**src/rtl/branch_comparator.sv**
```systemverilog
// Branch comparator: evaluates the RISC-V branch magnitude conditions on RS1/RS2 by scanning
// CHUNK-bit slices MSB-first. Define BRCMP_EARLY_EXIT_EN to finish on the first differing slice.
module branch_comparator #(
  parameter int CHUNK = 8
) (
  input  logic        clk,
  input  logic        rst_n,
  input  logic        start,
  input  logic [2:0]  Funct3,
  input  logic [31:0] RS1,
  input  logic [31:0] RS2,
  output logic        ready,
  output logic        busy,
  output logic        done,
  output logic        zero,
  output logic        B_Flag
);
  localparam int NCHUNK = 32 / CHUNK;
  localparam int IDXW   = (NCHUNK > 1) ? $clog2(NCHUNK) : 1;
  localparam logic [IDXW-1:0] IDX_TOP = IDXW'(NCHUNK - 1);

  typedef enum logic [1:0] {IDLE, CMP, DONE} state_t;

  state_t          state;
  logic [31:0]     a_q, b_q;
  logic [2:0]      f3_q;
  logic [IDXW-1:0] idx;
  logic            decided, eq, lt_s, lt_u;

  logic [5:0]       shamt;
  logic [CHUNK-1:0] a_c, b_c;
  logic signed [CHUNK-1:0] a_cs, b_cs;
  logic             take, last, finish;
  logic             decided_n, eq_n, lt_s_n, lt_u_n;

  function automatic logic branch_flag(input logic [2:0] f3, input logic s_lt, input logic u_lt);
    case (f3)
      3'b100:  return s_lt;
      3'b101:  return !s_lt;
      3'b110:  return u_lt;
      3'b111:  return !u_lt;
      default: return 1'b0;
    endcase
  endfunction

  always_comb begin
    shamt = 6'(idx) * 6'(CHUNK);
    a_c   = CHUNK'(a_q >> shamt);
    b_c   = CHUNK'(b_q >> shamt);
    a_cs  = $signed(a_c);
    b_cs  = $signed(b_c);
    take  = !decided && (a_c != b_c);
    last  = (idx == '0);
    decided_n = decided | take;
    eq_n      = take ? 1'b0 : eq;
    lt_u_n    = take ? (a_c < b_c) : lt_u;
    // A signed compare of the top slice is the unsigned compare with bit 31 inverted.
    lt_s_n    = take ? ((idx == IDX_TOP) ? (a_cs < b_cs) : (a_c < b_c)) : lt_s;
`ifdef BRCMP_EARLY_EXIT_EN
    finish = last || take;
`else
    finish = last;
`endif
  end

  always_ff @(posedge clk) begin
    if (!rst_n) begin
      state   <= IDLE;
      a_q     <= '0;
      b_q     <= '0;
      f3_q    <= '0;
      idx     <= IDX_TOP;
      decided <= 1'b0;
      eq      <= 1'b1;
      lt_s    <= 1'b0;
      lt_u    <= 1'b0;
      zero    <= 1'b0;
      B_Flag  <= 1'b0;
    end else begin
      case (state)
        IDLE: begin
          if (start) begin
            state   <= CMP;
            a_q     <= RS1;
            b_q     <= RS2;
            f3_q    <= Funct3;
            idx     <= IDX_TOP;
            decided <= 1'b0;
            eq      <= 1'b1;
            lt_s    <= 1'b0;
            lt_u    <= 1'b0;
          end
        end
        CMP: begin
          decided <= decided_n;
          eq      <= eq_n;
          lt_s    <= lt_s_n;
          lt_u    <= lt_u_n;
          idx     <= idx - IDXW'(1);
          // Results latch from the post-update flags so the final slice is included.
          if (finish) begin
            state  <= DONE;
            zero   <= eq_n;
            B_Flag <= branch_flag(f3_q, lt_s_n, lt_u_n);
          end
        end
        DONE:    state <= IDLE;
        default: state <= IDLE;
      endcase
    end
  end

  assign ready = (state == IDLE);
  assign busy  = (state == CMP);
  assign done  = (state == DONE);

endmodule

```
**config.mk**
```make
export PLATFORM = ihp-sg13g2
export DESIGN_NAME = branch_comparator
export DESIGN_NICKNAME = d
export VERILOG_FILES = /design/src/rtl/branch_comparator.sv
export SDC_FILE = /design/constraint.sdc
export NUM_CORES = 1
export LEC_CHECK = 0
export BUFFER_PORTS_ARGS = -buffer_cell sg13g2_buf_2
export CAP_MARGIN = 10
export CORE_ASPECT_RATIO = 1.5
export CORE_MARGIN = 20
export CORE_UTILIZATION = 61
export CTS_CLUSTER_DIAMETER = 80
export DETAILED_ROUTE_END_ITERATION = 6
export MAX_ROUTING_LAYER = Metal4
export PLACE_DENSITY_LB_ADDON = 0.3
export RECOVER_POWER = 100
export SYNTH_ARGS = -nofsm -noshare
export SYNTH_HDL_FRONTEND = slang
export SYNTH_SLANG_ARGS = --single-unit
export TNS_END_PERCENT = 10
```
**constraint.sdc**
```tcl
create_clock -name clk -period 2.95 [get_ports clk]
set_input_delay 0.1475 -clock clk [delete_from_list [all_inputs] [get_ports clk]]
set_output_delay 0.1475 -clock clk [all_outputs]
set_load 0.01 [all_outputs]
```
**ihp-sg13g2_excerpts/config.mk**
```make
# Some lines of ihp-sg13g2/config.mk
# A value set with ?= is a default, which the design's own settings replace.
export DONT_USE_CELLS += \
sg13g2_lgcp_1 \
sg13g2_sighold \
sg13g2_slgcp_1 \
sg13g2_dfrbp_2
export CORE_MARGIN ?= 17.5
export PLACE_DENSITY ?= 0.65
export MIN_ROUTING_LAYER    ?= Metal2
export MAX_ROUTING_LAYER    ?= Metal5
```
**ihp-sg13g2_excerpts/tech.lef**
```lef
# Some lines of ihp-sg13g2/lef/sg13g2_tech.lef
LAYER Metal1
  TYPE ROUTING ;
  DIRECTION HORIZONTAL ;
  PITCH 0.42 ;
  WIDTH 0.16 ;
END Metal1
LAYER Metal2
  TYPE ROUTING ;
  DIRECTION VERTICAL ;
  PITCH 0.48 ;
  WIDTH 0.20 ;
END Metal2
LAYER Metal3
  TYPE ROUTING ;
  DIRECTION HORIZONTAL ;
  PITCH 0.42 ;
  WIDTH 0.20 ;
END Metal3
LAYER Metal4
  TYPE ROUTING ;
  DIRECTION VERTICAL ;
  PITCH 0.48 ;
  WIDTH 0.20 ;
END Metal4
LAYER Metal5
  TYPE ROUTING ;
  DIRECTION HORIZONTAL ;
  PITCH 0.42 ;
  WIDTH 0.20 ;
END Metal5
# Some lines of ihp-sg13g2/lef/sg13g2_stdcell.lef
SITE CoreSite
  CLASS CORE ;
  SIZE 0.48 BY 3.78 ;
END CoreSite
```
**ihp-sg13g2_excerpts/setRC.tcl**
```tcl
# Some lines of ihp-sg13g2/setRC.tcl
# Resistance in kohm and capacitance in pF, per um of wire. Final timing uses extracted values instead.
set_layer_rc -layer Metal2 -resistance 2.53519E-03 -capacitance 1.69121E-04
set_layer_rc -layer Metal3 -resistance 1.54329E-03 -capacitance 1.82832E-04
set_layer_rc -layer Metal4 -resistance 6.31424E-04 -capacitance 1.66454E-04
set_layer_rc -layer Metal5 -resistance 6.84051E-04 -capacitance 8.57431E-05
set_wire_rc -signal -resistance 2.07259E-03 -capacitance 1.73072E-04
set_wire_rc -clock -resistance 2.48603E-03 -capacitance 1.44812E-04
```
**ihp-sg13g2_excerpts/cells.lib**
```liberty
/* An excerpt, not the whole library; the values are those that the flow read. It holds, for a
   selection of cell families, the type with the most total area after synthesis of run 1. Some
   cells of the worst setup path after layout of run 1 are included. Some of that path's arcs have
   their delay table, in full. Other cells, attributes and tables are omitted. */
/* ihp-sg13g2/lib/sg13g2_stdcell_typ_1p20V_25C.lib */
library (sg13g2_stdcell_typ_1p20V_25C) {
  delay_model : table_lookup;
  capacitive_load_unit (1,pf);
  leakage_power_unit : "1pW";
  time_unit : "1ns";
  voltage_unit : "1V";
  nom_temperature : 25;
  nom_voltage : 1.2;
  operating_conditions (sg13g2_stdcell_typ_1p20V_25C) {
    process : 1;
    temperature : 25;
    voltage : 1.2;
  }
  lu_table_template (TIMING_DELAY_7x7ds1) {
    variable_1 : input_net_transition;
    variable_2 : total_output_net_capacitance;
  }
  cell (sg13g2_and2_1) {
    area : 9.072;
    cell_leakage_power : 137.61;
    pin (X) {
      direction : "output";
      function : "(A*B)";
    }
    pin (A) {
      direction : "input";
      capacitance : 0.00254256;
    }
    pin (B) {
      direction : "input";
      capacitance : 0.00253612;
    }
  }
  cell (sg13g2_buf_1) {
    area : 7.2576;
    cell_leakage_power : 110.317;
    pin (X) {
      direction : "output";
      function : "A";
      timing () {
        related_pin : "A";
        timing_sense : positive_unate;
        timing_type : combinational;
        cell_rise (TIMING_DELAY_7x7ds1) {
          index_1 ("0.0186, 0.0966, 0.174, 0.3294, 0.6408, 1.263, 2.5074");
          index_2 ("0.001, 0.0234, 0.039, 0.0648, 0.108, 0.18, 0.3");
          values ( \
            "0.0497009, 0.115315, 0.158891, 0.230819, 0.350969, 0.551218, 0.884669", \
            "0.0829743, 0.149228, 0.192875, 0.26469, 0.385024, 0.585176, 0.91895", \
            "0.103788, 0.170779, 0.214343, 0.286279, 0.406452, 0.606907, 0.940268", \
            "0.132908, 0.202704, 0.246186, 0.317797, 0.437829, 0.63809, 0.971759", \
            "0.172056, 0.249008, 0.292117, 0.363637, 0.483223, 0.683356, 1.01661", \
            "0.224761, 0.315172, 0.358203, 0.429152, 0.5489, 0.747993, 1.08054", \
            "0.295565, 0.406667, 0.45348, 0.525325, 0.64542, 0.845755, 1.1786" \
          );
        }
      }
    }
    pin (A) {
      direction : "input";
      capacitance : 0.00226339;
    }
  }
  cell (sg13g2_dfrbpq_1) {
    area : 48.9888;
    cell_leakage_power : 510.516;
    pin (Q) {
      direction : "output";
      function : "IQ";
      timing () {
        related_pin : "CLK";
        timing_sense : non_unate;
        timing_type : rising_edge;
        cell_rise (TIMING_DELAY_7x7ds1) {
          index_1 ("0.0186, 0.0966, 0.174, 0.3294, 0.6408, 1.263, 2.5074");
          index_2 ("0.001, 0.0234, 0.039, 0.0648, 0.108, 0.18, 0.3");
          values ( \
            "0.156312, 0.221556, 0.264872, 0.336742, 0.456284, 0.655461, 0.98727", \
            "0.193883, 0.259702, 0.303134, 0.374646, 0.494267, 0.693571, 1.02603", \
            "0.219552, 0.28525, 0.328671, 0.400172, 0.519756, 0.718981, 1.05283", \
            "0.258003, 0.323679, 0.367198, 0.438686, 0.558207, 0.75734, 1.0894", \
            "0.313349, 0.378983, 0.422406, 0.494019, 0.613563, 0.812697, 1.14462", \
            "0.389671, 0.455303, 0.498808, 0.570266, 0.689911, 0.889149, 1.22102", \
            "0.492522, 0.55849, 0.601935, 0.673454, 0.793027, 0.992345, 1.32417" \
          );
        }
      }
    }
    pin (CLK) {
      direction : "input";
      capacitance : 0.00276968;
    }
    pin (D) {
      direction : "input";
      capacitance : 0.00141962;
    }
    pin (RESET_B) {
      direction : "input";
      capacitance : 0.00508666;
    }
    ff (IQ,IQN) {
      clear : "RESET_B'";
      clocked_on : "CLK";
      next_state : "D";
    }
  }
  cell (sg13g2_mux2_1) {
    area : 18.144;
    cell_leakage_power : 246.339;
    pin (X) {
      direction : "output";
      function : "(!S*A0)+(S*A1)";
    }
    pin (A0) {
      direction : "input";
      capacitance : 0.00278055;
    }
    pin (A1) {
      direction : "input";
      capacitance : 0.00288461;
    }
    pin (S) {
      direction : "input";
      capacitance : 0.00505031;
    }
  }
}
```
# --- Yosys cells after proc, flatten, opt, wreduce, memory -nomap -nowiden ---
# Index checks and enable logic that the tools add are counted.
classes:
  n_eq_ne: 10
  bitwise_logic: 1
  add_sub_neg: 1
  shifts: 2
  n_reduce_logical: 11
  n_lt_le_gt_ge: 2
  n_mux: 16
op_table:
  columns: ["cell", "n"]
  rows:
  - [">> shifter 32 x 5 -> 8 bit", 2]
  - ["less-than comparator 8 bit", 2]
  - ["equality test 3 bit, second input constant", 4]
  - ["!= test 8 bit", 1]
  - ["one-hot mux 1 bit (2 select lines)", 4]
  - ["one-hot mux 2 bit (2 select lines)", 2]
  - ["AND reduction 2 bit", 4]
  - ["2-to-1 mux 1 bit", 6]
  - ["2-to-1 mux 2 bit", 3]
  - ["equality test 2 bit, second input constant", 2]
  - ["logical NOT 2 bit", 2]
  - ["one-hot mux 1 bit (4 select lines)", 1]
  - ["logical NOT 1 bit", 3]
  - ["equality test 2 x 1 -> 1 bit, second input constant", 1]
  - ["!= test 2 x 1 -> 1 bit, second input constant", 1]
  - ["!= test 2 bit, second input constant", 1]
  - ["nonzero test 2 bit", 1]
  - ["subtractor 2 x 1 -> 2 bit, second input constant", 1]
  - ["logical AND 1 bit", 1]
  - ["OR 1 bit", 1]
totals:
  elab_cells: 54
  register_bits: 77
  out_inout_bits: 5

# --- Depth between registers and ports, before layout ---
# Gate-level depths: netlist of run 1.
depth:
  depth_word: 6
  ltp_mapped: 10
  mapped_depth_nobuf: 8

# --- Worst setup path before layout of run 1 ---
# OpenSTA, ideal clock, no wires.
synth_path:
  path_kind: "register to register"
  start: "reg idx[0]"
  end: "reg B_Flag"
  setup_slack_ns: 1.447
  required_time_ns: 2.828
  setup_ns: 0.122
  path_stages_with_launch: 11
  arrival_ns: 1.381
  period_less_slack_ns: 1.503
  path_cell_list: "dfrbpq_1 > buf_16 > buf_16 > mux4_1 > xor2_1 > nor4_2 > and2_1 > o21ai_1 > a22oi_1 > mux2_1 > nand4_1"
synth_via:
  elab_chain_cells: 6
  word_cells_on_any_way: 15
synth_lines:
  columns: ["item", "line", "text"]
  rows:
  - ["start: declaration", "27", "logic [IDXW-1:0] idx;"]
  - ["start signal: assignment", "99", "idx <= idx - IDXW'(1);"]
  - [">> shifter 32 x 5 -> 8 bit, on equally long branches", "48, 49", null]
  - ["less-than comparator 8 bit, or another cell as far along", "56, 58", null]
  - ["2-to-1 mux 1 bit / logical AND 1 bit (equally long branches)", "58, 52", null]
  - ["2-to-1 mux 1 bit, on equally long branches", "58, 56", null]
  - ["logical NOT 1 bit, on equally long branches", "39, 41", null]
  - ["one-hot mux 1 bit (4 select lines)", "37", "case (f3)"]
  - ["end signal: assignment", "104", "B_Flag <= branch_flag(f3_q, lt_s_n, lt_u_n);"]
  - ["end: declaration", "16", "output logic B_Flag"]
# Parallel ways exist; a longest one is shown, timed or not.
# A chain may end at the register's enable or synchronous reset.

# --- Final worst setup path of run 1 ---
# Same ends and word-level chain as after synthesis.

# --- Cells and area after synthesis of run 1, for the excerpt's cell types ---
synth_cell_usage:
  columns: ["lib_cell", "n", "area_um2"]
  rows:
  - ["dfrbpq_1", 77, 3772.1]
  - ["mux2_1", 67, 1215.6]
  - ["and2_1", 71, 644.1]
  - ["buf_1", 18, 130.6]
  - ["types not in the excerpt (23)", 106, 1545.6]
  - ["all cells", 339, 7308.2]

# --- Slew, load and delay along the final worst setup path of run 1 ---
# Extracted parasitics: loads include the wires, and delays are computed at the effective capacitance, not at the whole load.
layout_launch:
  path_kind: "register to register"
  launch_clock_arrival_ns: 0.3323
layout_arcs:
  columns: ["lib_cell", "arc", "edges", "wire_delay_in_ns", "input_transition_ns", "fanout", "load_pF", "arc_delay_ns", "t_out_ns"]
  rows:
  - ["dfrbpq_1", "CLK to Q", "rise to rise", 0.0000, 0.0327, 8, 0.0709, 0.3598, 0.6921]
  - ["buf_1", "A to X", "rise to rise", 0.0001, 0.2903, 7, 0.0792, 0.3494, 1.0416]
  - ["mux4_1", "S0 to X", "rise to fall", 0.0010, 0.3259, 3, 0.0156, 0.3483, 1.3909]
  - ["xor2_1", "A to X", "fall to fall", 0.0001, 0.0822, 1, 0.0078, 0.1303, 1.5213]
  - ["nor4_1", "A to Y", "fall to rise", 0.0001, 0.0753, 2, 0.0075, 0.2115, 1.7329]
  - ["and2_1", "A to X", "rise to rise", 0.0000, 0.1883, 1, 0.0040, 0.1318, 1.8648]
  - ["o21ai_1", "B1 to Y", "rise to fall", 0.0000, 0.0354, 2, 0.0106, 0.0771, 1.9419]
  - ["a22oi_1", "B1 to Y", "fall to rise", 0.0001, 0.0837, 3, 0.0149, 0.1676, 2.1096]
  - ["nand4_1", "D to Y", "rise to fall", 0.0001, 0.1612, 1, 0.0052, 0.1582, 2.2678]
  - ["nand4_1", "C to Y", "fall to rise", 0.0000, 0.1021, 1, 0.0025, 0.0712, 2.3391]
layout_capture:
  arrival_ns: 2.3391
  required_time_ns: 3.1609
  setup_slack_ns: 0.8218

==> results of run 1 <==
[synth_stat cells, types with 4 or more instances]
cell type / count / share of area
o21ai_1: 10 / 0.012
nand2b_1: 8 / 0.0099
inv_1: 9 / 0.0067
a22oi_1: 6 / 0.0089
nor2b_1: 6 / 0.0074
xor2_1: 8 / 0.016
mux2_1: 67 / 0.17
and2_1: 71 / 0.088
buf_1: 18 / 0.018
dfrbpq_1: 77 / 0.52
nand2_1: 11 / 0.011
mux4_1: 16 / 0.083
nor3_1: 4 / 0.0050
nor2_1: 9 / 0.0089
[power by group through the flow]
stage                     sequential, mW  clock, mW  combinational, mW
after floorplan                     1.51          0              0.245
after global placement              1.53          0              0.286
after detailed placement            1.53          0              0.297
after CTS                           1.52      0.685              0.297
after global routing                1.52      0.726              0.321
final                               1.52      0.676              0.298
[worst paths after layout]
check | endpoint | startpoint | depth (start not counted) | slack [ps]
hold reg to reg | zero | zero | 2 | 350
hold / removal | a_q[0] | rst_n | 2 | 30
setup reg to reg | B_Flag | idx[0] | 9 | 820
setup / recovery | B_Flag | idx[0] | 9 | 820
[per-stage QoR]
step / area (sq um) / instances
detailed placement: 8460 / 494
global placement: 8460 / 494
floorplan: 7860 / 415
CTS: 8870 / 514
global route: 8850 / 514
finish: 8850 / 514
[final cells by class]
| class | instances | area [sq um] | share of cell area |
|---|---|---|---|
| clock inverter | 3 | 16.3 | 0.00185 |
| clock buffer | 17 | 392 | 0.0443 |
| timing repair buffer | 102 | 865 | 0.0978 |
| multi-input combinational | 229 | 3200 | 0.361 |
| tie | 77 | 559 | 0.0632 |
| inverter | 9 | 49.0 | 0.00554 |
| sequential | 77 | 3770 | 0.426 |
[cell families after synthesis]
family          synth area share
simple gates               0.145
mux                        0.250
flops                      0.516
buf+inv                   0.0442
compound gates            0.0275
xor+xnor                  0.0159
other cells             0.000993
[registers in the layout (all words and copies together) (netlist names)]
signal   count
B_Flag       1
zero         1
lt_s         1
a_q         32
b_q         32
idx          2
state        2
eq           1
decided      1
f3_q         3
lt_u         1
[layout by cell type, fill, tap and decap left out]
cell type / instances
xor2_1: 8
mux2_1: 67
a22oi_1: 6
and3_1: 1
nor3_1: 4
nand2b_1: 8
dfrbpq_1: 77
tiehi: 77
buf_2: 69
nand4_1: 2
a21oi_1: 2
buf_4: 1
nor4_1: 2
nand3_1: 2
buf_8: 16
and2_1: 71
nor2b_1: 6
buf_1: 33
nor2_1: 9
nand3b_1: 2
mux4_1: 16
a21o_1: 1
inv_1: 12
a221oi_1: 1
o21ai_1: 10
nand2_1: 11
[worst reg2reg max path: stages, from the launching register on]
cell	delay, ps
dfrbpq_1	360
buf_1	350
mux4_1	350
xor2_1	130
nor4_1	210
and2_1	130
o21ai_1	80
a22oi_1	170
nand4_1	160
nand4_1	70
[per-layer routing]
metal / share of wire / wire length, um / vias up
Metal1: - / - / 1525
Metal4: 0.024 / 313 / 0
Metal5: 0 / 0 / -
Metal3: 0.37 / 4870 / 43
Metal2: 0.60 / 7880 / 1147
==> summary.md, run 1 <==
| Metric | Value |
|---|---|
| Status | `complete, but fails checks` |
| Failing checks | `max-fanout violations` |
| Dominant synthesized flop cell | `dfrbpq_1` |
| Final clock skew | `6.20 ps` |
| Max-fanout violation count | `1` |
| Final Max Tran Viols | `0` |
| Cell chain of the critical path | `buf_1 > mux4_1 > xor2_1 > nor4_1 > and2_1 > o21ai_1 > a22oi_1 > nand4_1 > nand4_1` |
| Layout area overhead | `21.1%` |
| Pwr Density | `282 nW/um^2` |
| Switching share of power | `0.167` |
| Sequential share of the synthesized area | `0.516` |
| FILL cells | `455` |
| # hold bufs at CTS | `0` |
| Yosys Warn Count | `1` |
| Global route hottest layer | `Metal2` |
| Worst setup path class | `reg2reg` |
| CP Launch Type | `flop` |
| Most frequent CP cell | `nand4_1` |
| CTS clk-pin slew, worst paths | `30 ps` |
| Hold crit path type | `in2reg` |
| Cts repair resizes | `0` |
| CP max stage cell | `dfrbpq_1` |
| CP max FO | `8` |
| WP data arrival | `2340 ps` |
| H-tree levels | `4` |
| Synth Area per Inst | `21.6 sq um` |
| Total power | `2.49 mW` |
| Final wirelength | `13100 um` |
| Vias post-DR | `2715` |
| Drt drc | `0` |
| Post-layout minimum cycle time | `2130 ps` |
| Setup WS post-layout | `822 ps` |
| I/O Buffers | `74` |
| Core area | `11400 sq um` |
| Synth cell types | `27` |
| Setup Fix Bufs, Post-CTS | `0` |
| Largest net degree at the start of global routing | `17` |
| Metal3 Use GR | `0.115` |
| Routed len/inst | `25.4 um` |
| Clock root buffer | `buf_4` |
| CTS Sinks | `77` |
| Crit path buf inv count | `1` |
| Antenna Cells | `0` |
| Pre-CTS setup slack | `883 ps` |
| Setup crit end kind | `flop` |
| Layout Utilization | `0.775` |
| Clock power frac | `0.271` |
| Vias in the first global route | `2905` |
| CTS tree | `built` |
| Final setup vio count | `0` |
| Slew @ Worst Pin | `402 ps` |
| First-pass GRT wire length | `20000 um` |
| Max clock buf depth | `2` |
| Relative slew slack | `0.840` |
| Final ANT Viol Nets | `0` |
| Minimum hold slack | `25.1 ps` |
| Number of synthesized register bits | `77` |
| Total track usage | `0.114` |
| DRT iter0 DRCs | `170` |
| Clock Latency Late Sink | `340 ps` |
| RePlAce Congestion | `0.635` |
| Io pins | `75` |
| Antenna violations before repair | `0` |
| Rows | `34` |
| Chip Height | `174 um` |
| Tapcells | `0` |
| RSZ-0062 raised after global routing | `false` |
| Worst vdd ir | `3180 uV` |
| Sequential fraction of design power | `0.609` |
| WP data required | `3160 ps` |
| Share of cells above drive strength 1 | `0.167` |
| Chip width | `129 um` |
| Family with the most delay on the worst path | `simple AND/OR/NAND/NOR gates` |
| Leakage Power | `219 nW` |
| Switch Pwr | `416 uW` |
| Mapped Cells | `339` |
| Internal power | `2.08 mW` |
| Final Hold Fails | `0` |
| Fin crit share | `0.721` |
| Highest clock rate | `0.470 GHz` |
| Final #Nets | `583` |
| Synthesized area | `7310 sq um` |
| Starting Density | `0.640` |
| Delay of the slowest critical-path stage | `360 ps` |
| Via/cell ratio | `5.28` |
| Max cap viols | `0` |
| Setup TNS | `0 ps` |
| Hpwl dp | `10900 um` |
| GR Util Metal2 | `0.226` |
| GR Util Metal4 | `0.00120` |
| Die Area | `22500 sq um` |
| Combinational share of power | `0.119` |
| Total CTS buffers | `17` |
| Global route overflow | `0` |
| First-pass DRT Iterations | `4` |
Note: power is estimated with default switching activity, not from simulation.
==> inputs of run 2 (changes only) <==
--- a/config.mk
+++ b/config.mk
@@ -9,7 +9,7 @@
 export CAP_MARGIN = 10
 export CORE_ASPECT_RATIO = 1.5
 export CORE_MARGIN = 20
-export CORE_UTILIZATION = 61
+export CORE_UTILIZATION = 51
 export CTS_CLUSTER_DIAMETER = 80
 export DETAILED_ROUTE_END_ITERATION = 6
 export MAX_ROUTING_LAYER = Metal4
==> constraint.sdc (replaced) <==
create_clock -name clk -period 1.7 [get_ports clk]
set_input_delay 0.085 -clock clk [delete_from_list [all_inputs] [get_ports clk]]
set_output_delay 0.085 -clock clk [all_outputs]
set_load 0.01 [all_outputs]
==> summary.md, run 2 (synthesized netlist as in run 1, its figures left out) <==
| Metric | Value |
|---|---|
| Status | `complete, but fails checks` |
| Failing checks | `max-fanout violations` |
| Final wirelength | `12700 um` |
| RePlAce Congestion | `0.651` |
| Antenna violations before repair | `0` |
| WP data arrival | `1780 ps` |
| CTS Sinks | `77` |
| Hold Crit Depth | `4` |
| Minimum hold slack | `32.6 ps` |
| Relative slew slack | `0.904` |
| First-pass GRT wire length | `19800 um` |
| Vias post-DR | `2693` |
| Metal2 wire length | `7480 um` |
| H-tree levels | `4` |
| Clock power frac | `0.385` |
| Final Max Tran Viols | `0` |
| Chip width | `138 um` |
| Final #Nets | `591` |
| Drt drc | `0` |
| Max cap viols | `0` |
| Placement Cell Area | `8550 sq um` |
| Final Hold Fails | `0` |
| R2R Path End | `B_Flag` |
| Clock Latency Late Sink | `290 ps` |
| Switch Pwr | `830 uW` |
| Via/cell ratio | `5.16` |
| Setup WS post-layout | `84.9 ps` |
| Worst vdd ir | `5750 uV` |
| Setup crit end kind | `flop` |
| Internal power | `4.32 mW` |
| Global route overflow | `0` |
| Final ANT Viol Nets | `0` |
| Combinational share of power | `0.104` |
| Largest net degree at the start of global routing | `17` |
| Highest clock rate | `0.619 GHz` |
| WL Metal3 | `4820 um` |
| Clock root buffer | `buf_8` |
| Reg2reg path depth | `9` |
| Chip Height | `187 um` |
| Worst setup path class | `reg2reg` |
| Post-layout minimum cycle time | `1620 ps` |
| Final setup vio count | `0` |
| CTS clk-pin slew, worst paths | `30 ps` |
| Layout Utilization | `0.667` |
| Switching share of power | `0.161` |
| Most frequent cells in the layout | `tiehi, dfrbpq_1, and2_1` |
| Total power | `5.15 mW` |
| Leading cell type in the layout, fill and taps excluded | `tiehi` |
| Total track usage | `0.101` |
| Hold crit path type | `in2reg` |
| Starting Density | `0.522` |
| Antenna Cells | `0` |
| CTS tree | `built` |
| Vias in the first global route | `2973` |
| Io pins | `75` |
| RSZ-0062 raised after global routing | `false` |
| Reg2reg start | `idx[0]` |
| Rows | `38` |
| Fin area | `9340 sq um` |
| Hold Startpoint | `Funct3[1]` |
| Total CTS buffers | `17` |
| Max clock buf depth | `2` |
| CP Launch Type | `flop` |
| Hold-critical path endpoint | `f3_q[1]` |
| I/O Buffers | `74` |
| Pwr Density | `551 nW/um^2` |
| Tapcells | `0` |
| First-pass DRT Iterations | `4` |
| Fin crit share | `0.950` |
| Slew @ Worst Pin | `240 ps` |
| Final clock skew | `7.87 ps` |
| Max-fanout violation count | `1` |
| Reg2reg setup slack | `80 ps` |
| WP data required | `1870 ps` |
| Pre-CTS setup slack | `-15.2 ps` |
| Die Area | `25700 sq um` |
| WL Metal4 | `446 um` |
| Hpwl dp | `10500 um` |
| Layout area overhead | `27.7%` |
| Core area | `14000 sq um` |
| Leakage Power | `354 nW` |
| Routed len/inst | `24.4 um` |
| DRT iter0 DRCs | `96` |
| Largest regs | `a_q: 32 flops, b_q: 32 flops, f3_q: 3 flops` |
| CP max FO | `6` |
| Sequential fraction of design power | `0.511` |
| Share of cells above drive strength 1 | `0.178` |
==> run 2: changes by cell type in the layout (fill, tap and decap cells not counted), sizes merged <==
cell	before	now
buf	119	126
dlygate4sd3	0	1
==> run 2: cell type report <==
| cell class | instances | area (sq um) |
|---|---|---|
| fillers | 679 | 4660 |
| repair buffers | 110 | 982 |
| clock inverters | 3 | 16.3 |
| multi-input cells | 229 | 3210 |
| inverters | 9 | 49.0 |
| flip-flops and latches | 77 | 3770 |
| tie cells | 77 | 559 |
| clock buffers | 17 | 749 |
==> run 2: stage by stage <==
stage / TNS (ps) / cells
3_5_place_dp: -15.2 / 500
6_report: 0 / 522
3_3_place_gp: 0 / 500
2_1_floorplan: 0 / 415
4_1_cts: 0 / 521
5_1_grt: 0 / 522
==> run 2: routing by layer <==
metal,share of wire,global-route usage
Metal2,0.59,0.205
Metal3,0.38,0.0964
Metal4,0.035,0.00263
Metal5,0,-
==> run 2: repair_timing <==
action                                 in CTS  in global routing
pin swaps                                   0                  2
setup buffers                               0                  1
resized for setup                           1                  2
setup endpoints to repair                   1                  1
hold buffers                                1                  0
endpoints found under the hold margin       4                  0
==> run 2: power groups by stage <==
stage / Clock [mW] / Sequential (mW) / Combinational [mW]
floorplan: 0 / 2.63 / 0.425
global placement: 0 / 2.65 / 0.520
detailed placement: 0 / 2.65 / 0.531
finish: 1.98 / 2.63 / 0.538
global route: 2.08 / 2.64 / 0.584
CTS: 2.01 / 2.63 / 0.537
==> run 2: critical path: stages, from the launching register on <==
cell      delay [ps]
dfrbpq_2         210
buf_8            100
mux4_1           290
xor2_1           140
nor4_2           180
and2_1           120
o21ai_1           80
a22oi_1          130
mux2_1           190
nand4_1           40
==> run 2: how the worst max path moves through the flow <==
stage / start / to / cells after the start
global route: idx[0] / B_Flag / 9
global placement: idx[0] / B_Flag / 9
finish: idx[0] / B_Flag / 9
detailed placement: idx[0] / B_Flag / 9
CTS: idx[0] / B_Flag / 9
floorplan: idx[0] / B_Flag / 10
==> inputs of run 3 (changes only) <==
--- a/config.mk
+++ b/config.mk
@@ -5,7 +5,7 @@
 export SDC_FILE = /design/constraint.sdc
 export NUM_CORES = 1
 export LEC_CHECK = 0
-export BUFFER_PORTS_ARGS = -buffer_cell sg13g2_buf_2
+export BUFFER_PORTS_ARGS = -buffer_cell sg13g2_buf_4
 export CAP_MARGIN = 10
 export CORE_ASPECT_RATIO = 1.5
 export CORE_MARGIN = 20
==> summary.md, run 3 (synthesized netlist as in run 1, its figures left out) <==
| Metric | Value |
|---|---|
| Status | `complete, but fails checks` |
| Failing checks | `max-fanout violations` |
| WL Metal4 | `322 um` |
| Relative slew slack | `0.909` |
| FILL cells | `638` |
| CTS clk-pin slew, worst paths | `30 ps` |
| Core area | `14000 sq um` |
| Clock power frac | `0.381` |
| Leading cell type in the layout, fill and taps excluded | `tiehi` |
| Combinational share of power | `0.113` |
| Internal power | `4.36 mW` |
| Final setup vio count | `0` |
| Final Max Tran Viols | `0` |
| Chip width | `138 um` |
| First-pass DRT Iterations | `4` |
| Most frequent cells in the layout | `tiehi, dfrbpq_1, and2_1, buf_4, mux2_1` |
| Io pins | `75` |
| Via/cell ratio | `5.30` |
| Switching share of power | `0.161` |
| RePlAce Congestion | `0.653` |
| Final ANT Viol Nets | `0` |
| Rows | `38` |
| Area occupied by multi-input gates | `3210 sq um` |
| Clock root buffer | `buf_8` |
| Switch Pwr | `835 uW` |
| WL Metal3 | `4860 um` |
| Total power | `5.20 mW` |
| Slew @ Worst Pin | `228 ps` |
| CTS Sinks | `77` |
| Register area | `3770 sq um` |
| Highest clock rate | `0.614 GHz` |
| Fin crit share | `0.958` |
| Total CTS buffers | `17` |
| Die Area | `25700 sq um` |
| I/O Buffers | `74` |
| Final wirelength | `13100 um` |
| Pwr Density | `530 nW/um^2` |
| First-pass GRT wire length | `20700 um` |
| Leakage Power | `338 nW` |
| Tapcells | `0` |
| Routed len/inst | `25.0 um` |
| Final Hold Fails | `0` |
| CTS tree | `built` |
| Max-fanout violation count | `1` |
| Max cap viols | `0` |
| DRT iter0 DRCs | `144` |
| Starting Density | `0.522` |
| Share of cells above drive strength 1 | `0.187` |
| Vias in the first global route | `2991` |
| Clock Latency Late Sink | `290 ps` |
| Hpwl dp | `10700 um` |
| Vias post-DR | `2782` |
| Total track usage | `0.104` |
| Setup crit end kind | `flop` |
| Largest regs | `a_q: 32 flops, b_q: 32 flops, f3_q: 3 flops` |
| Hold crit path type | `in2reg` |
| CP max FO | `6` |
| Drt drc | `0` |
| Antenna violations before repair | `0` |
| Final #Nets | `594` |
| Metal2 wire length | `7940 um` |
| Max clock buf depth | `2` |
| H-tree levels | `4` |
| Layout area overhead | `34.0%` |
| Worst vdd ir | `8860 uV` |
| CP Launch Type | `flop` |
| WP data arrival | `1790 ps` |
| Sequential fraction of design power | `0.507` |
| Post-layout minimum cycle time | `1630 ps` |
| Antenna Cells | `0` |
| Layout Utilization | `0.700` |
| WP data required | `1860 ps` |
| Worst setup path class | `reg2reg` |
| Global route overflow | `0` |
| Chip Height | `187 um` |
| Largest net degree at the start of global routing | `17` |
| Final clock skew | `8.85 ps` |
[run 3: stage by stage]
step	std cells	worst slack, ps	TNS [ps]	hold WS, ps	area (sq um)
after floorplan	415	197	0	250	7860
final	525	71.8	0	51.0	9800
after global placement	501	62.7	0	266	8960
after CTS	522	26.6	0	2.09	9750
after detailed placement	501	-37.2	-37.2	266	8960
after global routing	525	-4.08	-4.08	28.0	9800
[run 3: area by class of cell]
cell class                      instances  share of cell area
Sequential cell                        77               0.385
Multi-Input combinational cell        229               0.328
Timing Repair Buffer                  113               0.147
Clock buffer                           17              0.0765
Tie cell                               77              0.0570
Inverter                                9             0.00500
Clock inverter                          3             0.00167
[run 3: power groups by stage]
| stage | combinational [mW] | sequential (mW) | clock (mW) |
|---|---|---|---|
| finish | 0.586 | 2.63 | 1.98 |
| global route | 0.632 | 2.64 | 2.08 |
| CTS | 0.576 | 2.63 | 2.01 |
| detailed placement | 0.570 | 2.65 | 0 |
| global placement | 0.557 | 2.65 | 0 |
| floorplan | 0.425 | 2.63 | 0 |
[run 3: worst paths after layout]
path | endpoint | depth (start not counted) | slack, ps | start
setup / recovery | B_Flag | 9 | 70 | idx[0]
hold / removal | b_q[22] | 3 | 50 | RS2[22]
setup reg to reg | B_Flag | 9 | 70 | idx[0]
hold reg to reg | zero | 2 | 330 | zero
[run 3: what timing repair did]
item	in CTS	in global routing
pin swaps	0	5
gates resized for setup	1	4
endpoints found under the hold margin	1	1
endpoints found under the setup margin	1	1
hold buffers	1	1
setup buffers	0	2
[run 3: metal layers]
layer,GRT usage,share of wire
Metal2,0.217,0.60
Metal3,0.0989,0.37
Metal4,0,0.025
Metal5,-,0
[run 3: worst max-delay path, cell delays in order, from the launching register on]
cell and delay (ps):
dfrbpq_2 220, buf_8 110, mux4_1 290, xor2_1 130, nor4_1 180, nand2_2 90
nand2b_1 100, a22oi_1 120, mux2_1 170, nand4_1 90
